--- config.mk ---
export PLATFORM = ihp-sg13g2
export DESIGN_NAME = inst_buffer_r10k_flat
export DESIGN_NICKNAME = d
export VERILOG_FILES = /design/src/rtl/inst_buffer_r10k_pkg.sv /design/src/rtl/inst_buffer_r10k_if.sv /design/src/rtl/inst_buffer_r10k_dispatch_decode.sv /design/src/rtl/inst_buffer_r10k.sv /design/src/flat_wrapper.sv
export SDC_FILE = /design/constraint.sdc
export NUM_CORES = 2
export LEC_CHECK = 0
export ABC_AREA = 1
export BUFFER_PORTS_ARGS = -buffer_cell sg13g2_buf_2
export CORE_ASPECT_RATIO = 1.1
export CORE_MARGIN = 20
export CORE_UTILIZATION = 57
export CTS_BUF_LIST = sg13g2_buf_8 sg13g2_buf_16
export CTS_CLUSTER_DIAMETER = 40
export DETAILED_ROUTE_END_ITERATION = 6
export PLACE_DENSITY = 0.85
export SLEW_MARGIN = 20
export SYNTH_ARGS = -nofsm -noshare
export SYNTH_HDL_FRONTEND = slang
export SYNTH_SLANG_ARGS = --single-unit
--- constraint.sdc ---
create_clock -name clock -period 1.8 [get_ports clock]
set_clock_uncertainty 0.05 [all_clocks]
set_input_delay 0.27 -clock clock [delete_from_list [all_inputs] [get_ports clock]]
set_output_delay 0.27 -clock clock [all_outputs]
set_load 0.02 [all_outputs]
--- src/rtl/inst_buffer_r10k_pkg.sv ---
// inst_buffer_r10k shared definitions: widths, RV32 opcodes, field
// positions and the dispatch packet handed to the R10K back end.
package inst_buffer_r10k_pkg;

  localparam int XLEN      = 32;
  localparam int N_WAY_DEF = 2;

  localparam int OPC_LSB = 0;
  localparam int OPC_MSB = 6;
  localparam int RD_LSB  = 7;
  localparam int RD_MSB  = 11;
  localparam int RS1_LSB = 15;
  localparam int RS1_MSB = 19;
  localparam int RS2_LSB = 20;
  localparam int RS2_MSB = 24;

  localparam logic [6:0] OPC_OP     = 7'b0110011;
  localparam logic [6:0] OPC_OP_IMM = 7'b0010011;
  localparam logic [6:0] OPC_LOAD   = 7'b0000011;
  localparam logic [6:0] OPC_STORE  = 7'b0100011;
  localparam logic [6:0] OPC_BRANCH = 7'b1100011;
  localparam logic [6:0] OPC_JAL    = 7'b1101111;
  localparam logic [6:0] OPC_JALR   = 7'b1100111;
  localparam logic [6:0] OPC_LUI    = 7'b0110111;
  localparam logic [6:0] OPC_AUIPC  = 7'b0010111;

  typedef struct packed {
    logic            valid;
    logic [31:0]     inst;
    logic [XLEN-1:0] pc;
    logic [XLEN-1:0] npc;
    logic [4:0]      src1;
    logic [4:0]      src2;
    logic [4:0]      dest;
  } DISPATCH_PACKET_R10K;

endpackage

--- src/rtl/inst_buffer_r10k_if.sv ---
// Fetch/dispatch bus of the instruction buffer.
// master: fetch + back end side; slave: the buffer itself.
interface inst_buffer_r10k_if
  import inst_buffer_r10k_pkg::*;
#(
  parameter int N_WAY = N_WAY_DEF,
  parameter int DEPTH = 8
) ();

  logic [N_WAY-1:0]                 if_valid;
  logic [N_WAY-1:0][31:0]           if_inst;
  logic [N_WAY-1:0][XLEN-1:0]       if_pc;
  logic [N_WAY-1:0][XLEN-1:0]       if_npc;
  logic                             if_ready;
  logic [N_WAY-1:0]                 dispatched;
  logic                             branch_haz;
  DISPATCH_PACKET_R10K [N_WAY-1:0]  dispatch_packet;
  logic [N_WAY-1:0]                 branch_inst;
  logic [$clog2(DEPTH):0]           buf_count;

  modport master (
    output if_valid, if_inst, if_pc, if_npc,
    output dispatched, branch_haz,
    input  if_ready, dispatch_packet,
    input  branch_inst, buf_count
  );

  modport slave (
    input  if_valid, if_inst, if_pc, if_npc,
    input  dispatched, branch_haz,
    output if_ready, dispatch_packet,
    output branch_inst, buf_count
  );

endinterface

--- src/rtl/inst_buffer_r10k_dispatch_decode.sv ---
// Per-lane pre-decode: inst_i -> src1_o/src2_o/dest_o register
// indices and is_branch_o (BRANCH, JAL, JALR).
module inst_buffer_r10k_dispatch_decode
  import inst_buffer_r10k_pkg::*;
(
  input  logic [31:0] inst_i,
  output logic [4:0]  src1_o,
  output logic [4:0]  src2_o,
  output logic [4:0]  dest_o,
  output logic        is_branch_o
);

  logic [6:0] op;
  assign op = inst_i[OPC_MSB:OPC_LSB];

  always_comb begin
    src1_o      = inst_i[RS1_MSB:RS1_LSB];
    src2_o      = '0;
    dest_o      = inst_i[RD_MSB:RD_LSB];
    is_branch_o = 1'b0;
    case (op)
      OPC_LUI, OPC_AUIPC: src1_o = '0;
      OPC_JAL: begin
        src1_o      = '0;
        is_branch_o = 1'b1;
      end
      OPC_JALR: is_branch_o = 1'b1;
      OPC_OP: src2_o = inst_i[RS2_MSB:RS2_LSB];
      OPC_BRANCH: begin
        src2_o      = inst_i[RS2_MSB:RS2_LSB];
        dest_o      = '0;
        is_branch_o = 1'b1;
      end
      OPC_STORE: begin
        src2_o = inst_i[RS2_MSB:RS2_LSB];
        dest_o = '0;
      end
      default: ;
    endcase
  end

endmodule

--- src/rtl/inst_buffer_r10k.sv ---
// Circular instruction queue between fetch and the R10K dispatch stage.
// Ports: clock, reset (async, active-high), bus (slave: fetch in, dispatch out).
module inst_buffer_r10k
  import inst_buffer_r10k_pkg::*;
#(
  parameter int N_WAY = N_WAY_DEF,
  parameter int DEPTH = 8
) (
  input  logic               clock,
  input  logic               reset,
  inst_buffer_r10k_if.slave  bus
);

  localparam int PW = $clog2(DEPTH);
  localparam int CW = PW + 1;

  logic [DEPTH-1:0][31:0]     inst_q;
  logic [DEPTH-1:0][XLEN-1:0] pc_q;
  logic [DEPTH-1:0][XLEN-1:0] npc_q;

  logic [PW-1:0] head_q, head_d;
  logic [PW-1:0] tail_q, tail_d;
  logic [CW-1:0] count_q, count_d;
  logic [CW-1:0] push_n, pop_n;
  logic          ready;
  logic          run;

  logic [N_WAY-1:0]         lane_v;
  logic [N_WAY-1:0][PW-1:0] lane_idx;
  logic [N_WAY-1:0][4:0]    src1_w, src2_w, dest_w;
  logic [N_WAY-1:0]         br_w;

  // Free space from the registered count only; a same-cycle pop
  // cannot open room for this cycle's group.
  assign ready = (CW'(DEPTH) - count_q) >= CW'(N_WAY);

  always_comb begin
    for (int i = 0; i < N_WAY; i++) begin
      lane_idx[i] = head_q + PW'(i);
      lane_v[i]   = CW'(i) < count_q;
    end
  end

  always_comb begin
    push_n = '0;
    pop_n  = '0;
    run    = 1'b1;
    if (ready) begin
      for (int i = 0; i < N_WAY; i++) begin
        if (bus.if_valid[i]) push_n = push_n + CW'(1);
      end
    end
    // Only the unbroken run of accepted lanes from lane 0 leaves.
    for (int i = 0; i < N_WAY; i++) begin
      if (run && bus.dispatched[i] && lane_v[i]) begin
        pop_n = pop_n + CW'(1);
      end else begin
        run = 1'b0;
      end
    end
    head_d  = head_q + PW'(pop_n);
    tail_d  = tail_q + PW'(push_n);
    count_d = count_q + push_n - pop_n;
    if (bus.branch_haz) begin
      head_d  = '0;
      tail_d  = '0;
      count_d = '0;
    end
  end

  always_ff @(posedge clock or posedge reset) begin
    if (reset) begin
      head_q  <= '0;
      tail_q  <= '0;
      count_q <= '0;
    end else begin
      head_q  <= head_d;
      tail_q  <= tail_d;
      count_q <= count_d;
    end
  end

  always_ff @(posedge clock) begin
    for (int i = 0; i < N_WAY; i++) begin
      if (CW'(i) < push_n) begin
        inst_q[tail_q + PW'(i)] <= bus.if_inst[i];
        pc_q[tail_q + PW'(i)]   <= bus.if_pc[i];
        npc_q[tail_q + PW'(i)]  <= bus.if_npc[i];
      end
    end
  end

  for (genvar g = 0; g < N_WAY; g++) begin : g_lane
    inst_buffer_r10k_dispatch_decode u_dec (
      .inst_i      (inst_q[lane_idx[g]]),
      .src1_o      (src1_w[g]),
      .src2_o      (src2_w[g]),
      .dest_o      (dest_w[g]),
      .is_branch_o (br_w[g])
    );
  end

  always_comb begin
    for (int i = 0; i < N_WAY; i++) begin
      bus.dispatch_packet[i].valid = lane_v[i];
      bus.dispatch_packet[i].inst  = inst_q[lane_idx[i]];
      bus.dispatch_packet[i].pc    = pc_q[lane_idx[i]];
      bus.dispatch_packet[i].npc   = npc_q[lane_idx[i]];
      bus.dispatch_packet[i].src1  = src1_w[i];
      bus.dispatch_packet[i].src2  = src2_w[i];
      bus.dispatch_packet[i].dest  = dest_w[i];
      bus.branch_inst[i]           = lane_v[i] & br_w[i];
    end
  end

  assign bus.if_ready  = ready;
  assign bus.buf_count = count_q;

endmodule

--- src/flat_wrapper.sv ---
// flat-port wrapper written by rule: the top's interface ports become plain ports
module inst_buffer_r10k_flat import inst_buffer_r10k_pkg::*;
#(
  parameter int N_WAY = N_WAY_DEF,
  parameter int DEPTH = 8
)
  (clock, reset, bus_if_valid, bus_if_inst, bus_if_pc, bus_if_npc, bus_dispatched, bus_branch_haz, bus_if_ready, bus_dispatch_packet, bus_branch_inst, bus_buf_count);
  inst_buffer_r10k_if #(.N_WAY(N_WAY), .DEPTH(DEPTH)) bus_i ();
  input  logic clock;
  input  logic reset;
  input wire logic [$bits(bus_i.if_valid)-1:0] bus_if_valid;
  input wire logic [$bits(bus_i.if_inst)-1:0] bus_if_inst;
  input wire logic [$bits(bus_i.if_pc)-1:0] bus_if_pc;
  input wire logic [$bits(bus_i.if_npc)-1:0] bus_if_npc;
  input wire logic [$bits(bus_i.dispatched)-1:0] bus_dispatched;
  input wire logic [$bits(bus_i.branch_haz)-1:0] bus_branch_haz;
  output wire logic [$bits(bus_i.if_ready)-1:0] bus_if_ready;
  output wire logic [$bits(bus_i.dispatch_packet)-1:0] bus_dispatch_packet;
  output wire logic [$bits(bus_i.branch_inst)-1:0] bus_branch_inst;
  output wire logic [$bits(bus_i.buf_count)-1:0] bus_buf_count;
  assign bus_i.if_valid = bus_if_valid;
  assign bus_i.if_inst = bus_if_inst;
  assign bus_i.if_pc = bus_if_pc;
  assign bus_i.if_npc = bus_if_npc;
  assign bus_i.dispatched = bus_dispatched;
  assign bus_i.branch_haz = bus_branch_haz;
  assign bus_if_ready = bus_i.if_ready;
  assign bus_dispatch_packet = bus_i.dispatch_packet;
  assign bus_branch_inst = bus_i.branch_inst;
  assign bus_buf_count = bus_i.buf_count;
  inst_buffer_r10k #(.N_WAY(N_WAY), .DEPTH(DEPTH)) u_core (.clock(clock), .reset(reset), .bus(bus_i));
endmodule
After elaboration in Yosys (flattened, before gate mapping) --
Index checks and enable logic that the tools add are counted.
Storage, ports and cells: flip-flop bits (word level) 778, logic and storage cells 122
Cells by class: $add $sub $neg 9, magnitude comparators 11, equal/unequal tests 14, muxes and demuxes 46, bitwise operators 2, reductions and logical operators 13
Operators with widths (number):
- $bwmux 256 | 6
- $mux 256 | 6
- $bmux 32 s3 | 6
- $mux 32 | 8
- $demux 32 s3 | 2
- $eq 7x6->1 const B | 6
- $eq 7x7->1 const B | 6
- $mux 5 | 6
- $mux 4 | 5
- $reduce_or 3->1 | 6
- $lt 1x4->1 const A | 4
- $lt 3x4->1 const B | 4
- $eq 7x5->1 const B | 2
- $add 3x1->3 const B | 2
- $add 3x3->3 | 2
- $ge 3x1->1 const B | 2
- $mux 3 | 2
- $logic_and 1x1->1 | 5
- $mux 1 | 5
- $add 4x1->4 const B | 1
- $add 4x4->4 | 1
- $ge 4x2->1 const B | 1
- $reduce_or 2->1 | 2
- $sub 4x4->4 | 1
- 3 further kinds | 4

Longest topological paths before layout --
word-level depth 10, depth in mapped cells 16

Modules after synthesis --
A second synthesis with hierarchy kept.
Unflattened totals: cells, all modules 5996, area, all modules 86222.7 sq um
Modules (own cells, without submodules):
- inst_buffer_r10k | instances 1, cells an instance 5928, area each 85594.9 sq um
- inst_buffer_r10k_dispatch_decode | instances 2, cells an instance 34, area each 313.9 sq um

Least setup slack after synthesis --
OpenSTA, ideal clock, no wires.
path type reg-to-output, from register u_core.head_q[0], to output port bus_dispatch_packet[122], data arrival time 1.470 ns, required time 1.480 ns, setup slack 0.010 ns, stages on the path, launching flop included 16, cells stage by stage dfrbpq_1 buf_8 nand2_2 buf_8 inv_8 nor2_2 nor2_2 buf_8 inv_8 buf_16 o21ai_1 nor2b_2 nand2_2 o21ai_1 buf_4 nor2b_2
Between the ends: word-level cells in the longest chain between the ends 6, elaborated cells between the ends (all ways) 8, classes of those cells 1 x add/sub; 3 x eq/ne; 3 x mux; 1 x reduce/logical
RTL lines:
- start, declared | RTL line inst_buffer_r10k.sv:21 | logic [PW-1:0] head_q, head_d;
- start signal, assigned | RTL line inst_buffer_r10k.sv:73 | head_q <= '0;
- start signal, assigned | RTL line inst_buffer_r10k.sv:77 | head_q <= head_d;
- $add 3x1->3 (*) | RTL line inst_buffer_r10k.sv:39 | lane_idx[i] = head_q + PW'(i);
- $bmux 32 s3 (*)
- $mux 32 (not written as such) (*) | RTL line inst_buffer_r10k.sv:95 | .inst_i (inst_q[lane_idx[g]]),
- named net bus_dispatch_packet[196] | RTL line flat_wrapper.sv:18 | output wire logic [$bits(bus_i.dispatch_packet)-1:0] bus_dispatch_packet;
- $eq 7x7->1 (tied with other cells) | RTL line inst_buffer_r10k_dispatch_decode.sv:21 | case (op)
- $reduce_or 3->1 (no line) (*)
- $mux 5 (*) | RTL line inst_buffer_r10k_dispatch_decode.sv:21
- end, declared | RTL line flat_wrapper.sv:18
Mark *: on every way through the listed nets, which the timed path passes. The rest lies on a longest branch. The select of a mux whose other input is x is not followed.

Worst setup path after layout --
from register u_core.head_q[0], to output port bus_dispatch_packet[126]
Between the ends: word-level cells in the longest chain between the ends 6, elaborated cells between the ends (all ways) 8, classes of those cells 1 x add/sub; 3 x eq/ne; 3 x mux; 1 x reduce/logical
RTL lines (RTL line):
- $add 3x1->3 (*) | inst_buffer_r10k.sv:39
- $bmux 32 s3 (*) | inst_buffer_r10k.sv:95
- $mux 32 (not written as such) (*) | inst_buffer_r10k.sv:95
- $eq 7x7->1 (tied with other cells) | inst_buffer_r10k_dispatch_decode.sv:21
- $reduce_or 3->1 (no line)
- $mux 5 (*) | inst_buffer_r10k_dispatch_decode.sv:21
Every way passes the cells marked *; elsewhere a longest branch is shown, timed or not. The select of a mux whose other input is x is not followed.

==> metrics.log <==
INFO  metric run_status = complete, but fails checks
INFO  metric failed_checks = max-fanout violations, negative setup slack
INFO  metric slew_headroom = 0.820
INFO  metric post_synth_inst_count = 5575
INFO  metric p_leak = 3110 nW
INFO  metric core_area = 145000 um2
INFO  metric synth_warnings = 1
INFO  metric min_from = bus_if_inst[59]
INFO  metric clk_latency = 410 ps
INFO  metric synth.distinct_cells = 35
INFO  metric final_hold_viol_count = 0
INFO  metric setup_total_negative_slack = -181150 ps
INFO  metric timing.hold.worst.class = primary input to flop
INFO  metric p_seq_frac = 0.360
INFO  metric slew_violations = 0
INFO  metric rr_startpoint = u_core.bus.buf_count[2]$_DFF_PP0_
INFO  metric routed-wl-metal3 = 139000 um
INFO  metric switching_power = 38.5 mW
INFO  metric wirelength = 383000 um
INFO  metric cts-htree-levels = 5
INFO  metric achievable_frequency = 0.376 GHz
INFO  metric worst_setup_path_end_kind = primary output
INFO  metric route.layer.metal2.wl = 136000 um
INFO  metric share_clk_of_total_power = 0.252
INFO  metric final_cell_area = 119000 um2
INFO  metric cts-root-buf = buf_16
INFO  metric drt_iter0_drc = 12.1k
INFO  metric critical_path.max_stage_delay = 230 ps
INFO  metric drt-pass1-iter-count = 7
INFO  metric slowest_stage = dfrbpq_2
INFO  metric grt_setup_unrepaired = true
INFO  metric finalWorstPathRequiredPeriod = 2660 ps
INFO  metric ios = 430
INFO  metric cap_viol_max_count = 0
INFO  metric tritoncts_clock_tree = done
INFO  metric gp_congestion = 0.584
INFO  metric yosys_most_used_dff = dfrbpq_1
INFO  metric timing.critical_path.cells = buf_2 > nand2_2 > nor2_2 > nor2_2 > buf_8 > buf_1 > nor2_1 > a21oi_2 > nor2_2 > buf_1 > nand3_1 > o21ai_1 > buf_8 > nor2b_2 > buf_8
INFO  metric ys_seq_area_frac = 0.457
INFO  metric grt_pass1_vias = 55.6k
INFO  metric antenna_found_initial = 0
INFO  metric required = 1480 ps
INFO  metric clk_path_buf_depth = 4
INFO  metric logic_gate_share_of_total_power = 0.388
INFO  metric power-per-cell-area = 927 nW/um2
INFO  metric die_w = 405 um
INFO  metric max_slew.worst_pin.slew = 450 ps
INFO  metric floorplan.tapcells = 0
INFO  metric grt_first_pass_wirelength = 478000 um
INFO  metric finish.net_count = 7793
INFO  metric globalRoute.totalOverflow = 0
INFO  metric number_of_rows_in_the_core_area = 105
INFO  metric post_layout_nonfiller_instances = 7714
INFO  metric placed_cells = 7169
INFO  metric arrival = 2340 ps
INFO  metric switching_share = 0.348
INFO  metric startpoint = u_core.head_q[0]$_DFF_PP0_
INFO  metric critical_path.max_fanout = 6
INFO  metric number_of_max_fanout_violations_in_the_final_report = 1
INFO  metric layout.filler_cells = 3925
INFO  metric irDropWorstVdd = 37.1 mV
INFO  metric startpoint_class_of_the_critical_path = flop
INFO  metric die-height = 441 um
INFO  metric routed-via-count = 65.6k
INFO  metric drive_gt1_frac = 0.217
INFO  metric n_antenna_cell = 0
INFO  metric post_synthesis_cell_area = 83400 um2
INFO  metric place_area = 97500 um2
INFO  metric fin_util = 0.825
INFO  metric synth.ff_latch_count = 778
INFO  metric synthesis.area_per_instance = 15.0 um2
INFO  metric grt_start_max_net_pins = 17
INFO  metric cts_inserted_buffers = 198
INFO  metric dp_hpwl = 212000 um
INFO  metric tritoncts_num_sinks = 778
INFO  metric area_growth_syn_to_fin = 43.0%
INFO  metric route.metal4.wl = 98600 um
INFO  metric top_layer = Metal5
INFO  metric route.detailed.drc = 0
INFO  metric netlist_top_cells_area = dfrbpq_1 (46%), o21ai_1 (9.4%), a22oi_1 (9.2%), a221oi_1 (6.3%), a21oi_1 (4.9%)
INFO  metric initial_core_util = 0.577
INFO  metric synth_top_area_share = 0.457
INFO  metric drt.antenna.violating_nets = 0
INFO  metric min_period_over_period = 1.48
INFO  metric area_enclosed_by_the_die_boundary = 179000 um2
INFO  metric clkTransAtPathRegs = 20 ps
INFO  metric grt.total_usage = 0.235
INFO  metric port_buffers = 429
INFO  metric route.detailed.wl_per_inst = 49.7 um
INFO  metric average_vias_per_placed_instance = 8.51
INFO  metric synthDominantAreaCellType = dfrbpq_1
INFO  metric postLayoutSetupSlackWorst = -858 ps
INFO  metric crit_type = flop to primary output
INFO  metric internal_power = 72.1 mW
INFO  metric finalSetupViolCount = 834
## power groups by stage
stage	Combinational [mW]	Sequential, mW	Clock, mW
final	42.9	39.9	27.9
after global routing	44.1	39.9	28.1
after CTS	34.4	38.5	26.9
after detailed placement	30.3	38.5	0
after global placement	29.2	38.2	0
after floorplan	18.6	36.9	0
## cell usage in the layout (no fill, tap or decap), types with 360 or more instances in the layout
| cell type | n |
|---|---|
| buf_2 | 572 |
| a22oi_1 | 707 |
| tiehi | 768 |
| inv_1 | 591 |
| a21oi_1 | 391 |
| o21ai_1 | 864 |
| a221oi_1 | 360 |
| buf_1 | 442 |
| dfrbpq_1 | 775 |
| nor2_1 | 362 |
## cell usage after synthesis, types with 46 or more instances
master,number
a21o_1,155
a21oi_1,452
a221oi_1,360
a22oi_1,707
and2_1,46
and3_1,51
buf_1,231
buf_2,265
buf_4,123
dfrbpq_1,778
inv_1,565
nand2_1,249
nand3_1,82
nor2_1,418
o21ai_1,864
## per-stage QoR
stage	setup WS [ps]	total power, mW	hold slack (ps)
6_report	-858	111	53.0
5_1_grt	-986	112	5.80
4_1_cts	-672	99.8	0.966
3_5_place_dp	-208	68.8	246
3_3_place_gp	-200	67.4	237
2_1_floorplan	10.2	55.5	227
## critical path, delay by kind of cell (launching register included)
family                 cells  cell delay [ps]
and+or+nand+nor            7              750
buffers and inverters      6              650
AOI/OAI and AO/OA          2              250
DFF                        1              230
## what timing repair did
action,4_1_cts,5_1_grt
setup buffers,70,77
hold buffers,121,1
endpoints found under the setup margin,530,947
hold endpoints to repair,202,1
pin swaps,80,165
gates resized for setup,510,446
## path summary, 6_finish.rpt
check	endpoint	slack, ps	cells past startpoint
worst max-delay path	bus_dispatch_packet[126]	-860	15
worst min-delay path	u_core.inst_q[251]$_DFF_P_	50	3
worst max register to register	u_core.npc_q[91]$_DFF_P_	-410	12
worst min register to register	u_core.inst_q[15]$_DFF_P_	270	2
max in group asynchronous	u_core.tail_q[2]$_DFF_PP0_	1130	3
min in group asynchronous	u_core.bus.buf_count[0]$_DFF_PP0_	160	2
## cell type report
| cell class | count | area, um2 | share of cell area |
|---|---|---|---|
| clock inverters | 70 | 515 | 0.00432 |
| tie cells | 768 | 5570 | 0.0467 |
| repair buffers | 1711 | 25100 | 0.210 |
| flip-flops and latches | 778 | 38100 | 0.319 |
| clock buffers | 250 | 10800 | 0.0909 |
| multi-input cells | 3544 | 35800 | 0.300 |
| inverters | 593 | 3370 | 0.0283 |
## kinds of logic after synthesis
kind of cell	share of synthesized area
and+or+nand+nor	0.0983
DFF	0.457
buffers and inverters	0.122
other	0.0000870
AOI/OAI and AO/OA	0.322
xor gates and xnor gates	0.000174
## registers in the layout (all words and copies together) (netlist names)
name	count
u_core.pc_q	256
u_core.npc_q	256
u_core.inst_q	256
u_core.bus.buf_count	4
u_core.head_q	3
u_core.tail_q	3
## per-layer routing
layer | up-vias | global-route usage
Metal2 | 29300 | 0.538
Metal3 | 10900 | 0.329
Metal4 | 1366 | 0.0970
Metal5 | - | 0.00521
Metal1 | 24100 | -
Note: power is estimated with default switching activity, not from simulation.
